<file path="src/rtl/xbar_output_arbiter_if.sv">
// Valid/ready bundle between NUM_IN crossbar input streams and one egress sink.
// The master modport is the arbiter side; slave is the upstream/sink environment.
interface xbar_output_arbiter_if #(
    parameter int NUM_IN = 4,
    parameter int DATA_W = 32,
    parameter int SRC_W  = $clog2(NUM_IN)
);
    logic [NUM_IN-1:0]        in_valid;
    logic [NUM_IN*DATA_W-1:0] in_data;
    logic [NUM_IN-1:0]        in_last;
    logic [NUM_IN-1:0]        in_ready;
    logic                     out_valid;
    logic [DATA_W-1:0]        out_data;
    logic                     out_last;
    logic [SRC_W-1:0]         out_src;
    logic                     out_ready;

    modport master (
        input  in_valid, in_data, in_last, out_ready,
        output in_ready, out_valid, out_data, out_last, out_src
    );

    modport slave (
        output in_valid, in_data, in_last, out_ready,
        input  in_ready, out_valid, out_data, out_last, out_src
    );
endinterface

</file>
<file path="src/rtl/xbar_output_arbiter.sv">
// Crossbar egress arbiter: round-robin pick among NUM_IN streams, grant held
// for a whole packet, single registered valid/ready stage toward the sink.
module xbar_output_arbiter #(
    parameter int NUM_IN = 4,
    parameter int DATA_W = 32,
    parameter int SRC_W  = $clog2(NUM_IN)
) (
    input logic                   clk,
    input logic                   rst_n,
    xbar_output_arbiter_if.master bus
);
    localparam int unsigned NUM_IN_U = NUM_IN;

    typedef enum logic {IDLE, LOCKED} state_t;

    state_t            state;
    logic [SRC_W-1:0]  grant;
    logic [SRC_W-1:0]  last_grant;
    logic [SRC_W-1:0]  scan_pick;
    logic              scan_hit;
    logic              take_ok;
    logic              accept;
    logic [DATA_W-1:0] sel_data;
    logic              sel_last;

    // Round-robin scan starting one past the previous packet's owner.
    always_comb begin
        int unsigned idx;
        scan_pick = '0;
        scan_hit  = 1'b0;
        for (int unsigned k = 1; k <= NUM_IN_U; k++) begin
            idx = (32'(last_grant) + k) % NUM_IN_U;
            if (!scan_hit && bus.in_valid[SRC_W'(idx)]) begin
                scan_hit  = 1'b1;
                scan_pick = SRC_W'(idx);
            end
        end
    end

    always_comb begin
        sel_data = '0;
        for (int unsigned i = 0; i < NUM_IN_U; i++) begin
            if (SRC_W'(i) == grant) begin
                sel_data = bus.in_data[i*DATA_W +: DATA_W];
            end
        end
    end

    assign sel_last = bus.in_last[grant];
    assign take_ok  = (state == LOCKED) && (!bus.out_valid || bus.out_ready);
    assign accept   = take_ok && bus.in_valid[grant];

    always_comb begin
        bus.in_ready = '0;
        if (take_ok) begin
            bus.in_ready[grant] = 1'b1;
        end
    end

    always_ff @(posedge clk or negedge rst_n) begin
        if (!rst_n) begin
            state         <= IDLE;
            grant         <= '0;
            last_grant    <= SRC_W'(NUM_IN - 1);
            bus.out_valid <= 1'b0;
            bus.out_data  <= '0;
            bus.out_last  <= 1'b0;
            bus.out_src   <= '0;
        end else begin
            case (state)
                IDLE: begin
                    if (scan_hit) begin
                        grant <= scan_pick;
                        state <= LOCKED;
                    end
                end
                LOCKED: begin
                    if (accept && sel_last) begin
                        last_grant <= grant;
                        state      <= IDLE;
                    end
                end
                default: state <= IDLE;
            endcase

            // Output stage: load on accept, otherwise drain when the sink takes it.
            if (accept) begin
                bus.out_valid <= 1'b1;
                bus.out_data  <= sel_data;
                bus.out_last  <= sel_last;
                bus.out_src   <= grant;
            end else if (bus.out_ready) begin
                bus.out_valid <= 1'b0;
            end
        end
    end
endmodule

</file>
<file path="src/flat_wrapper.sv">
// flat-port wrapper written by rule: the top's interface ports become plain ports
module xbar_output_arbiter_flat 
#(
    parameter int NUM_IN = 4,
    parameter int DATA_W = 32,
    parameter int SRC_W  = $clog2(NUM_IN)
)
  (clk, rst_n, bus_in_valid, bus_in_data, bus_in_last, bus_out_ready, bus_in_ready, bus_out_valid, bus_out_data, bus_out_last, bus_out_src);
  xbar_output_arbiter_if #(.NUM_IN(NUM_IN), .DATA_W(DATA_W), .SRC_W(SRC_W)) bus_i ();
  input logic clk;
  input logic rst_n;
  input wire logic [$bits(bus_i.in_valid)-1:0] bus_in_valid;
  input wire logic [$bits(bus_i.in_data)-1:0] bus_in_data;
  input wire logic [$bits(bus_i.in_last)-1:0] bus_in_last;
  input wire logic [$bits(bus_i.out_ready)-1:0] bus_out_ready;
  output wire logic [$bits(bus_i.in_ready)-1:0] bus_in_ready;
  output wire logic [$bits(bus_i.out_valid)-1:0] bus_out_valid;
  output wire logic [$bits(bus_i.out_data)-1:0] bus_out_data;
  output wire logic [$bits(bus_i.out_last)-1:0] bus_out_last;
  output wire logic [$bits(bus_i.out_src)-1:0] bus_out_src;
  assign bus_i.in_valid = bus_in_valid;
  assign bus_i.in_data = bus_in_data;
  assign bus_i.in_last = bus_in_last;
  assign bus_i.out_ready = bus_out_ready;
  assign bus_in_ready = bus_i.in_ready;
  assign bus_out_valid = bus_i.out_valid;
  assign bus_out_data = bus_i.out_data;
  assign bus_out_last = bus_i.out_last;
  assign bus_out_src = bus_i.out_src;
  xbar_output_arbiter #(.NUM_IN(NUM_IN), .DATA_W(DATA_W), .SRC_W(SRC_W)) u_core (.clk(clk), .rst_n(rst_n), .bus(bus_i));
endmodule
</file>
<file path="config.mk">
export PLATFORM = ihp-sg13g2
export DESIGN_NAME = xbar_output_arbiter_flat
export DESIGN_NICKNAME = d
export VERILOG_FILES = /design/src/rtl/xbar_output_arbiter_if.sv /design/src/rtl/xbar_output_arbiter.sv /design/src/flat_wrapper.sv
export SDC_FILE = /design/constraint.sdc
export NUM_CORES = 1
export LEC_CHECK = 0
export ABC_CLOCK_PERIOD_IN_PS = 1900
export BUFFER_PORTS_ARGS = -buffer_cell sg13g2_buf_2
export CAP_MARGIN = 20
export CORE_MARGIN = 20
export CORE_UTILIZATION = 48
export CTS_CLUSTER_SIZE = 4
export DETAILED_ROUTE_END_ITERATION = 10
export PLACE_DENSITY = 0.86
export RECOVER_POWER = 50
export SLEW_MARGIN = 40
export SYNTH_ARGS = -nofsm -noshare
export SYNTH_HDL_FRONTEND = slang
export SYNTH_SLANG_ARGS = --single-unit
</file>
<file path="constraint.sdc">
create_clock -name clk -period 1.9 [get_ports clk]
set_input_delay 0.38 -clock clk [delete_from_list [all_inputs] [get_ports clk]]
set_output_delay 0.38 -clock clk [all_outputs]
set_load 0.01 [all_outputs]
</file>
==> results.py, run 1 <==
metrics = {
    "synthesis": {
        "synth_area_um2": 4520,
        "synth_nets": 298,
        "yosysUniqueCellTypes": 22,
        "synth_seq_area_share_pct": 44.4,
        "avgSynthCellArea_um2": 28.4,
        "synth_warnings": 1,
        "synthCells": 159,
        "ys_ff_latch": 41,
    },
    "job": {
        "drv_cap": 0,
    },
    "pwr": {
        "power_frac_comb_pct": 46.9,
        "powerDensity_nw_per_um2": 713,
        "sw_frac_of_total_pct": 26.1,
        "clkPwrFrac_pct": 8.7,
        "seqPwrFrac_pct": 44.5,
        "peakVddDrop_mv": 6.84,
        "p_total_uw": 4390,
        "power_switching_uw": 1140,
        "p_int_uw": 3250,
        "power.leakage_uw": 0.213,
    },
    "sta": {
        "setup_violations": 0,
        "relSlewSlack_pct": 85.2,
        "setup_ws_ns": 0.306,
        "rsz0062_at_grt": "false",
        "finClkSkew_ns": 0.00259,
        "max_freq_mhz": 627,
        "final-hold-violation-count": 0,
        "worst-slew-pin-transition_ns": 0.371,
        "fin_tns_setup_ns": 0,
        "drv_fanout": 0,
        "finalMaxSlewViolations": 0,
        "post-route-min-period_ns": 1.59,
        "fin_crit_sh_pct": 83.9,
    },
    "grt": {
        "grt_pass1_wl_um": 18300,
        "antenna_found_initial": 0,
        "grt_use_total_pct": 8.96,
        "grt_max_degree": 9,
        "grt_pass1_vias": 2304,
        "grt-ovfl-total": 0,
    },
    "detailed_routing": {
        "drc": 0,
        "wl_metal3_um": 5890,
        "metal2Wirelength_um": 6340,
        "wl_per_cell_um": 34.2,
        "via_per_inst": 5.60,
        "drt.antenna.violating_nets": 0,
        "first_pass_iters": 4,
        "dr_total_vias": 2033,
        "finalWirelength_um": 12400,
        "dr_wl_metal4_um": 206,
        "drt-initial-drc-count": 140,
    },
    "hold_path": {
        "min_to": "u_core.bus.out_last",
        "hold_depth": 2,
        "hp-start": "u_core.bus.out_last",
        "hold_path.class": "reg2reg",
    },
    "layout": {
        "nets": 497,
        "drive_above_1_share_pct": 44.9,
        "multi_input_area_um2": 2210,
        "layout_commonest_cell": "buf_2",
        "fillers": 389,
        "layout_common_cells": "buf_2, buf_1, dfrbpq_1, mux4_1, mux2_1",
        "stdcell_area_um2": 6150,
        "final_core_util_pct": 70.3,
        "regArea_um2": 2010,
        "area_growth_pct": 36.1,
        "diodes": 0,
    },
    "clock_tree": {
        "holdBufCountCts": 0,
        "htreeDepth": 3,
        "clk_pin_slew_ns": 0.04,
        "ctsResizeCount": 0,
        "cts_inserted_buffers": 9,
        "insertion_delay_ns": 0.22,
        "cts.sinks": 41,
        "root_buffer": "buf_4",
        "post_cts.repair.setup_buffers": 0,
        "cts_buffer_depth": 2,
        "cts_tree": "built",
    },
    "placement": {
        "io_buffer_count": 178,
        "dpl_cell_area_um2": 6040,
        "dp_hpwl_um": 11000,
        "place_ws_ns": 0.388,
        "gp_congestion": 0.644,
    },
    "critical_path": {
        "r2r_end": "u_core.bus.out_data[15]",
        "worstRegToRegCells": 5,
        "critPathLaunchType": "flop",
        "rrSetupSlack_ns": 0.42,
        "crit_start": "u_core.grant[0]",
        "worstSetupPathType": "reg2out",
        "end_kind": "primary output",
        "r2r-start": "u_core.grant[1]",
        "cp_max_fo": 8,
        "arrival_ns": 1.21,
        "worstPathRequired_ns": 1.52,
    },
    "die": {
        "start_util_pct": 51.7,
        "coreArea_um2": 8750,
        "die-area_um2": 18800,
        "taps": 0,
        "pin_count": 179,
        "die_w_um": 137,
        "chipHeight_um": 137,
        "row_count": 24,
    },
    "status": {
        "status": "completed",
    },
}
-- Yosys cell counts, drive strengths merged --
master  number  area, µm²
o21ai        4       36.3
dfrbpq      41       2010
buf         13        279
a22oi        1       10.8
mux2        34        617
and2         1       9.07
nor3         2       18.1
nand3        3       27.2
nand2        6       43.5
a221oi       1       14.5
or2          1       9.07
nor4         1       10.9
nor2         4       29.0
inv          4       21.8
mux4        34       1300
nand4        1       10.9
nand2b       2       18.1
a21o         2       25.4
a21oi        4       36.3
-- power groups by stage --
stage	logic, µW	registers [µW]	clock network [µW]
after detailed placement	2120	1980	0
after floorplan	1610	2000	0
after global routing	2200	1990	421
final	2060	1950	380
after CTS	2130	1970	389
after global placement	2070	1970	0
-- layer usage --
| layer | up-vias | track usage (%) | part of all wire [%] |
|---|---|---|---|
| Metal5 | - | 0 | 0 |
| Metal2 | 899 | 21.8 | 51 |
| Metal4 | 0 | 0 | 1.7 |
| Metal1 | 1102 | - | - |
| Metal3 | 32 | 14.9 | 47 |
-- how the worst max path moves through the flow --
stage / slack, ns / depth (start not counted) / end
2_1_floorplan: 0.75 / 4 / bus_in_ready[2]
3_3_place_gp: 0.45 / 6 / u_core.bus.out_data[20]
3_5_place_dp: 0.39 / 6 / u_core.bus.out_data[30]
4_1_cts: 0.31 / 4 / bus_in_ready[1]
5_1_grt: 0.19 / 4 / bus_in_ready[1]
6_report: 0.31 / 4 / bus_in_ready[1]
-- flip-flops by register name, indices dropped and copies added, names as in the netlist --
| signal | cells |
|---|---|
| u_core.last_grant | 2 |
| u_core.grant | 2 |
| u_core.bus.out_last | 1 |
| u_core.bus.out_valid | 1 |
| u_core.bus.out_data | 32 |
| u_core.bus.out_src | 2 |
| u_core.state | 1 |
-- area by class of cell --
type | instances | area share [%]
inverters | 4 | 0.354
clock buffers | 9 | 2.12
repair buffers | 201 | 28.3
clock inverters | 7 | 0.619
flip-flops and latches | 41 | 32.6
multi-input cells | 101 | 35.9
-- critical path, stage by stage, from the launching register on --
cell      delay [ns]
dfrbpq_1        0.29
buf_1           0.27
inv_1           0.19
nor3_1          0.13
buf_2           0.12
-- cell families (layout without fill, tap and decap cells) --
kind of cell	count (synthesis)	after routing	synth area share (%)
DFF	41	41	44.4
AOI/OAI and AO/OA	12	12	2.73
buffers and inverters	17	221	6.66
muxes	68	68	42.3
and+or+nand+nor	21	21	3.89
-- metrics by stage --
step | hold WS (ns) | cells
2_1_floorplan | 0.287 | 159
3_3_place_gp | 0.279 | 347
3_5_place_dp | 0.285 | 347
4_1_cts | 0.298 | 363
5_1_grt | 0.323 | 363
6_report | 0.293 | 363
Power figures use the tool's default switching activity.
==> run 2, diff against run 1 <==
- ABC_AREA: not set -> 1
- ABC_CLOCK_PERIOD_IN_PS: 1900 -> 1600
- CORE_UTILIZATION: 48 -> 45
- PLACE_DENSITY: 0.86 -> 0.82
- clock period: 1.9 -> 1.6 ns (I/O delays scaled with it)
==> run 2 against run 1 <==
Routed wire length is 19% higher. Non-clock buffer count is 16 higher. Cell area is 2.9% higher. Sequential power is 15% higher. Power is 20% higher. Hold slack worse by 0.037 ns. Largest cell class unchanged. Count of clock-buffer cells in the layout stayed put. Die area is 3.1% higher. Critical path type is now reg2reg. Clock skew is 0.0033 ns higher. Area after synthesis is 2.1% lower. Cell count is 45% higher.
==> results.py, run 2 <==
metrics = {
    "pwr": {
        "power_frac_comb_pct": 48.7,
        "p_int_uw": 3390,
        "power.leakage_uw": 0.227,
        "sw_frac_of_total_pct": 35.9,
        "seqPwrFrac_pct": 42.5,
        "power_switching_uw": 1900,
        "clkPwrFrac_pct": 8.8,
        "powerDensity_nw_per_um2": 835,
        "p_total_uw": 5290,
        "peakVddDrop_mv": 7.40,
    },
    "clock_tree": {
        "htreeDepth": 3,
        "post_cts.repair.setup_buffers": 0,
        "insertion_delay_ns": 0.23,
        "cts_inserted_buffers": 9,
        "cts_buffer_depth": 2,
        "cts.sinks": 41,
        "holdBufCountCts": 0,
        "ctsResizeCount": 0,
        "cts_tree": "built",
        "clk_pin_slew_ns": 0.05,
        "root_buffer": "buf_4",
    },
    "sta": {
        "fin_crit_sh_pct": 91.9,
        "max_freq_mhz": 680,
        "final-hold-violation-count": 0,
        "drv_fanout": 0,
        "setup_ws_ns": 0.130,
        "setup_violations": 0,
        "rsz0062_at_grt": "false",
        "finalMaxSlewViolations": 0,
        "post-route-min-period_ns": 1.47,
        "worst_hold_slack_ns": 0.256,
        "relSlewSlack_pct": 89.0,
        "fin_tns_setup_ns": 0,
        "finClkSkew_ns": 0.00586,
        "worst-slew-pin-transition_ns": 0.276,
    },
    "layout": {
        "diodes": 0,
        "nets": 660,
        "fillers": 495,
        "largest_reg_flops": 32,
        "area_growth_pct": 43.0,
        "top_register": "u_core.bus.out_data",
        "layout_common_cells": "buf_2, a22oi_1, nand2_1, buf_1, dfrbpq_1",
        "drive_above_1_share_pct": 34.0,
        "layout_commonest_cell": "buf_2",
        "fin_cells": 526,
    },
    "synthesis": {
        "synth_top_area_share_pct": 45.4,
        "synth.most_common_cell": "a22oi_1",
        "avgSynthCellArea_um2": 14.1,
        "synth_nets": 453,
        "ys.flop_type": "dfrbpq_1",
        "synth_common_cells": "a22oi_1, nand2_1, dfrbpq_1",
        "yosysUniqueCellTypes": 20,
        "ys_ff_latch": 41,
        "netlist_top_cells_area": "dfrbpq_1, a22oi_1, nand2_1",
        "yosysTopAreaCell": "dfrbpq_1",
        "synthCells": 314,
        "synth_area_um2": 4430,
        "synth_warnings": 1,
        "synth_seq_area_share_pct": 45.4,
    },
    "critical_path": {
        "max_stage_delay_ns": 0.24,
        "worstRegToRegCells": 8,
        "cp_max_fo": 8,
        "critPathLaunchType": "flop",
        "worstPathRequired_ns": 1.69,
        "critPathSlowestCell": "dfrbpq_1",
        "end_kind": "flop",
        "arrival_ns": 1.56,
        "worstSetupPathType": "reg2reg",
        "crit_chain": "nand2_1 > inv_1 > buf_1 > buf_1 > buf_1 > a22oi_1 > and2_1 > o21ai_1",
        "cp_common_cell": "buf_1",
    },
    "die": {
        "start_util_pct": 47.4,
        "die-area_um2": 19400,
        "row_count": 25,
        "coreArea_um2": 9340,
        "taps": 0,
        "die_w_um": 139,
        "pin_count": 179,
        "chipHeight_um": 139,
    },
    "grt": {
        "grt_use_total_pct": 10.2,
        "antenna_found_initial": 0,
        "grt_pass1_vias": 2978,
        "grt_pass1_wl_um": 21600,
        "grt-ovfl-total": 0,
        "grt_max_degree": 9,
    },
    "detailed_routing": {
        "wl_per_cell_um": 28.2,
        "dr_total_vias": 3138,
        "first_pass_iters": 5,
        "via_per_inst": 5.97,
        "drc": 0,
        "drt-initial-drc-count": 232,
        "finalWirelength_um": 14800,
        "drt.antenna.violating_nets": 0,
    },
    "placement": {
        "place_ws_ns": 0.177,
        "dp.cells": 510,
        "dp_hpwl_um": 12800,
        "io_buffer_count": 178,
        "gp_congestion": 0.625,
    },
    "status": {
        "status": "completed",
    },
    "job": {
        "drv_cap": 0,
    },
    "hold_path": {
        "hold_depth": 2,
        "hold_path.class": "in2reg",
    },
}
run 2: cell count changes in the layout (fill, tap and decap cells not counted), moves of 4 or more:
cell | before | now
nor2b_1 | 0 | 4
nor2_1 | 4 | 17
buf_1 | 47 | 52
a22oi_1 | 1 | 68
nand2_1 | 6 | 65
o21ai_1 | 4 | 40
mux2_1 | 34 | 0
inv_1 | 11 | 20
mux4_1 | 34 | 0
and2_1 | 1 | 32
buf_2 | 153 | 162
run 2: area by class of cell:
| class | instances | area [µm²] | area share [%] |
|---|---|---|---|
| clock buffers | 9 | 131 | 2.06 |
| clock inverters | 7 | 38.1 | 0.602 |
| inverters | 14 | 78.0 | 1.23 |
| multi-input cells | 238 | 2160 | 34.1 |
| flip-flops and latches | 41 | 2010 | 31.7 |
| repair buffers | 217 | 1920 | 30.3 |
run 2: routing by layer:
metal,vias up,routed length [µm],GRT usage (%)
Metal1,1556,-,-
Metal2,1466,7250,25.3
Metal3,116,6810,16.3
Metal4,0,772,0.168
Metal5,-,0,0
run 2: cell families (layout without fill, tap and decap cells):
group                     count (synthesis)  after routing  share of synthesized area (%)
AOI/OAI and AO/OA                       110            110                           25.4
and+or+nand+nor                         126            126                           22.7
DFF                                      41             41                           45.4
xor gates and xnor gates                  2              2                          0.656
buffers and inverters                    35            247                           5.91
run 2: stage by stage:
step	utilization (%)	instance area [µm²]
after floorplan	-	4430
final	67.7	6330
after detailed placement	66.3	6200
after global placement	66.3	6200
after global routing	67.7	6330
after CTS	68.2	6370
run 2: worst max-delay path, delay by kind of cell, from the launching register on:
family / cells / cell delay, ns
flip-flops: 1 / 0.24
buffers and inverters: 4 / 0.68
AO/OA/AOI/OAI: 2 / 0.19
AND/OR/NAND/NOR: 2 / 0.22
run 2: path summary, 6_finish.rpt:
| check | start | end | slack (ns) |
|---|---|---|---|
| min in group asynchronous | rst_n | u_core.bus.out_data[23] | 0.41 |
| hold / removal | bus_out_ready | u_core.bus.out_valid | 0.26 |
| setup reg to reg | u_core.grant[0] | u_core.bus.out_data[17] | 0.13 |
| setup / recovery | u_core.grant[0] | u_core.bus.out_data[17] | 0.13 |
| hold reg to reg | u_core.bus.out_data[31] | u_core.bus.out_data[31] | 0.29 |
| max in group asynchronous | rst_n | u_core.bus.out_data[10] | 0.66 |
run 2: power groups by stage:
stage | logic, µW | clock network, µW | registers (µW)
floorplan | 1510 | 0 | 2310
global placement | 2520 | 0 | 2250
detailed placement | 2580 | 0 | 2270
CTS | 2610 | 472 | 2250
global route | 2850 | 507 | 2280
finish | 2570 | 466 | 2250
==> run 3, diff against run 2 <==
- ABC_CLOCK_PERIOD_IN_PS: 1600 -> 1500
- CTS_CLUSTER_SIZE: 4 -> 6
- clock period: 1.6 -> 1.5 ns (I/O delays scaled with it)
==> run 3 against run 2 <==
Non-clock buffer count up 1. Clock skew shrank 0.0024 ns. Power up 5.1%. Routed wire length is 0.25% higher. Register-to-register slack hardly changed. Critical path depth is 1 lower. Sequential share of layout area is 0.16 points higher. Count of clock-buffer cells in the layout did not move. Combinational power is 4% higher. Critical endpoint is now u_core.bus.out_data[27]. Largest power group unchanged. Highest routed layer is now Metal5.
==> results.py, run 3 (synthesized netlist as in run 2, its figures left out) <==
metrics = {
    "layout": {
        "fin_cells": 527,
        "drive_above_1_share_pct": 34.0,
        "area_growth_pct": 42.3,
        "layout_common_cells": "buf_2, a22oi_1, nand2_1, buf_1, dfrbpq_1",
        "top_register": "u_core.bus.out_data",
        "nets": 661,
        "diodes": 0,
        "largest_reg_flops": 32,
        "layout_commonest_cell": "buf_2",
    },
    "status": {
        "status": "completed",
    },
    "placement": {
        "dp.cells": 511,
        "place_ws_ns": 0.0998,
        "dp_hpwl_um": 12900,
        "gp_congestion": 0.620,
        "io_buffer_count": 178,
    },
    "sta": {
        "max_freq_mhz": 725,
        "fin_tns_setup_ns": 0,
        "final-hold-violation-count": 0,
        "post-route-min-period_ns": 1.38,
        "drv_fanout": 0,
        "setup_ws_ns": 0.120,
        "finClkSkew_ns": 0.00351,
        "finalMaxSlewViolations": 0,
        "worst-slew-pin-transition_ns": 0.228,
        "setup_violations": 0,
        "relSlewSlack_pct": 90.9,
        "rsz0062_at_grt": "false",
        "fin_crit_sh_pct": 92.0,
    },
    "grt": {
        "antenna_found_initial": 0,
        "grt_pass1_wl_um": 21700,
        "grt_pass1_vias": 3007,
        "grt_use_total_pct": 10.1,
        "grt-ovfl-total": 0,
        "grt_max_degree": 9,
    },
    "clock_tree": {
        "root_buffer": "buf_4",
        "cts_inserted_buffers": 9,
        "clk_pin_slew_ns": 0.04,
        "post_cts.repair.setup_buffers": 0,
        "ctsResizeCount": 0,
        "insertion_delay_ns": 0.22,
        "holdBufCountCts": 0,
        "htreeDepth": 3,
        "cts_tree": "built",
        "cts_buffer_depth": 2,
        "cts.sinks": 41,
    },
    "die": {
        "die_w_um": 139,
        "pin_count": 179,
        "taps": 0,
        "chipHeight_um": 139,
        "die-area_um2": 19400,
        "row_count": 25,
        "start_util_pct": 47.4,
        "coreArea_um2": 9340,
    },
    "pwr": {
        "powerDensity_nw_per_um2": 882,
        "peakVddDrop_mv": 12.5,
        "p_total_uw": 5560,
        "power.leakage_uw": 0.226,
    },
    "critical_path": {
        "cp_common_cell": "buf_1",
        "crit_chain": "inv_1 > nor2_2 > buf_1 > buf_1 > a22oi_1 > and2_1 > o21ai_1",
        "path_delay_family": "buffers and inverters",
        "max_stage_delay_ns": 0.25,
        "end_kind": "flop",
        "critPathSlowestCell": "dfrbpq_1",
        "cp.depth": 7,
        "arrival_ns": 1.47,
        "worstRegToRegCells": 7,
        "cp_max_fo": 8,
        "worstPathRequired_ns": 1.59,
        "path_buf_inv": 3,
        "critPathLaunchType": "flop",
        "rrSetupSlack_ns": 0.12,
        "worstSetupPathType": "reg2reg",
    },
    "hold_path": {
        "hold_depth": 2,
        "hold_path.class": "in2reg",
    },
    "detailed_routing": {
        "finalWirelength_um": 14900,
        "wl_per_cell_um": 28.2,
        "first_pass_iters": 4,
        "drc": 0,
        "dr_total_vias": 3064,
        "drt.antenna.violating_nets": 0,
        "drt-initial-drc-count": 183,
        "via_per_inst": 5.81,
    },
    "job": {
        "drv_cap": 0,
    },
}
==> run 3: report_power, final <==
| part | switching (µW) | internal [µW] | total (µW) |
|---|---|---|---|
| Sequential | 188 | 2210 | 2400 |
| Clock | 252 | 234 | 486 |
| Combinational | 1560 | 1110 | 2670 |
| Total | 2000 | 3550 | 5560 |
==> run 3: area by class of cell <==
| type | instances | area (µm²) |
|---|---|---|
| multi-input cells | 238 | 2160 |
| flip-flops and latches | 41 | 2010 |
| clock inverters | 7 | 38.1 |
| fillers | 501 | 3050 |
| repair buffers | 218 | 1880 |
| clock buffers | 9 | 131 |
| inverters | 14 | 78.0 |
==> run 3: metal layers <==
layer | vias to the layer above | share of wire (%) | GRT usage (%) | wire [µm]
Metal5 | - | 0.18 | 0 | 27
Metal4 | 4 | 2.7 | 0 | 406
Metal3 | 86 | 45 | 15.8 | 6740
Metal2 | 1416 | 52 | 25.9 | 7690
Metal1 | 1558 | - | - | -
==> run 3: worst reg2reg max path, stage delays in order (launching register included) <==
cell and delay [ns]:
dfrbpq_1 0.25, inv_1 0.11, nor2_2 0.14, buf_1 0.22, buf_1 0.23, a22oi_1 0.14, and2_1 0.10, o21ai_1 0.07
==> run 3: final timing paths <==
kind | start | endpoint
worst max-delay path | u_core.grant[1] | u_core.bus.out_data[27]
worst min-delay path | bus_out_ready | u_core.bus.out_valid
worst max register to register | u_core.grant[1] | u_core.bus.out_data[27]
worst min register to register | u_core.bus.out_data[3] | u_core.bus.out_data[3]
max in group asynchronous | rst_n | u_core.bus.out_data[3]
min in group asynchronous | rst_n | u_core.bus.out_data[31]
==> run 3: per-stage QoR <==
| stage | area (µm²) | hold slack (ns) | util [%] |
|---|---|---|---|
| after floorplan | 4430 | 0.293 | - |
| after global placement | 6170 | 0.277 | 66.1 |
| after detailed placement | 6170 | 0.283 | 66.1 |
| after CTS | 6340 | 0.239 | 67.9 |
| after global routing | 6300 | 0.241 | 67.4 |
| final | 6300 | 0.249 | 67.4 |
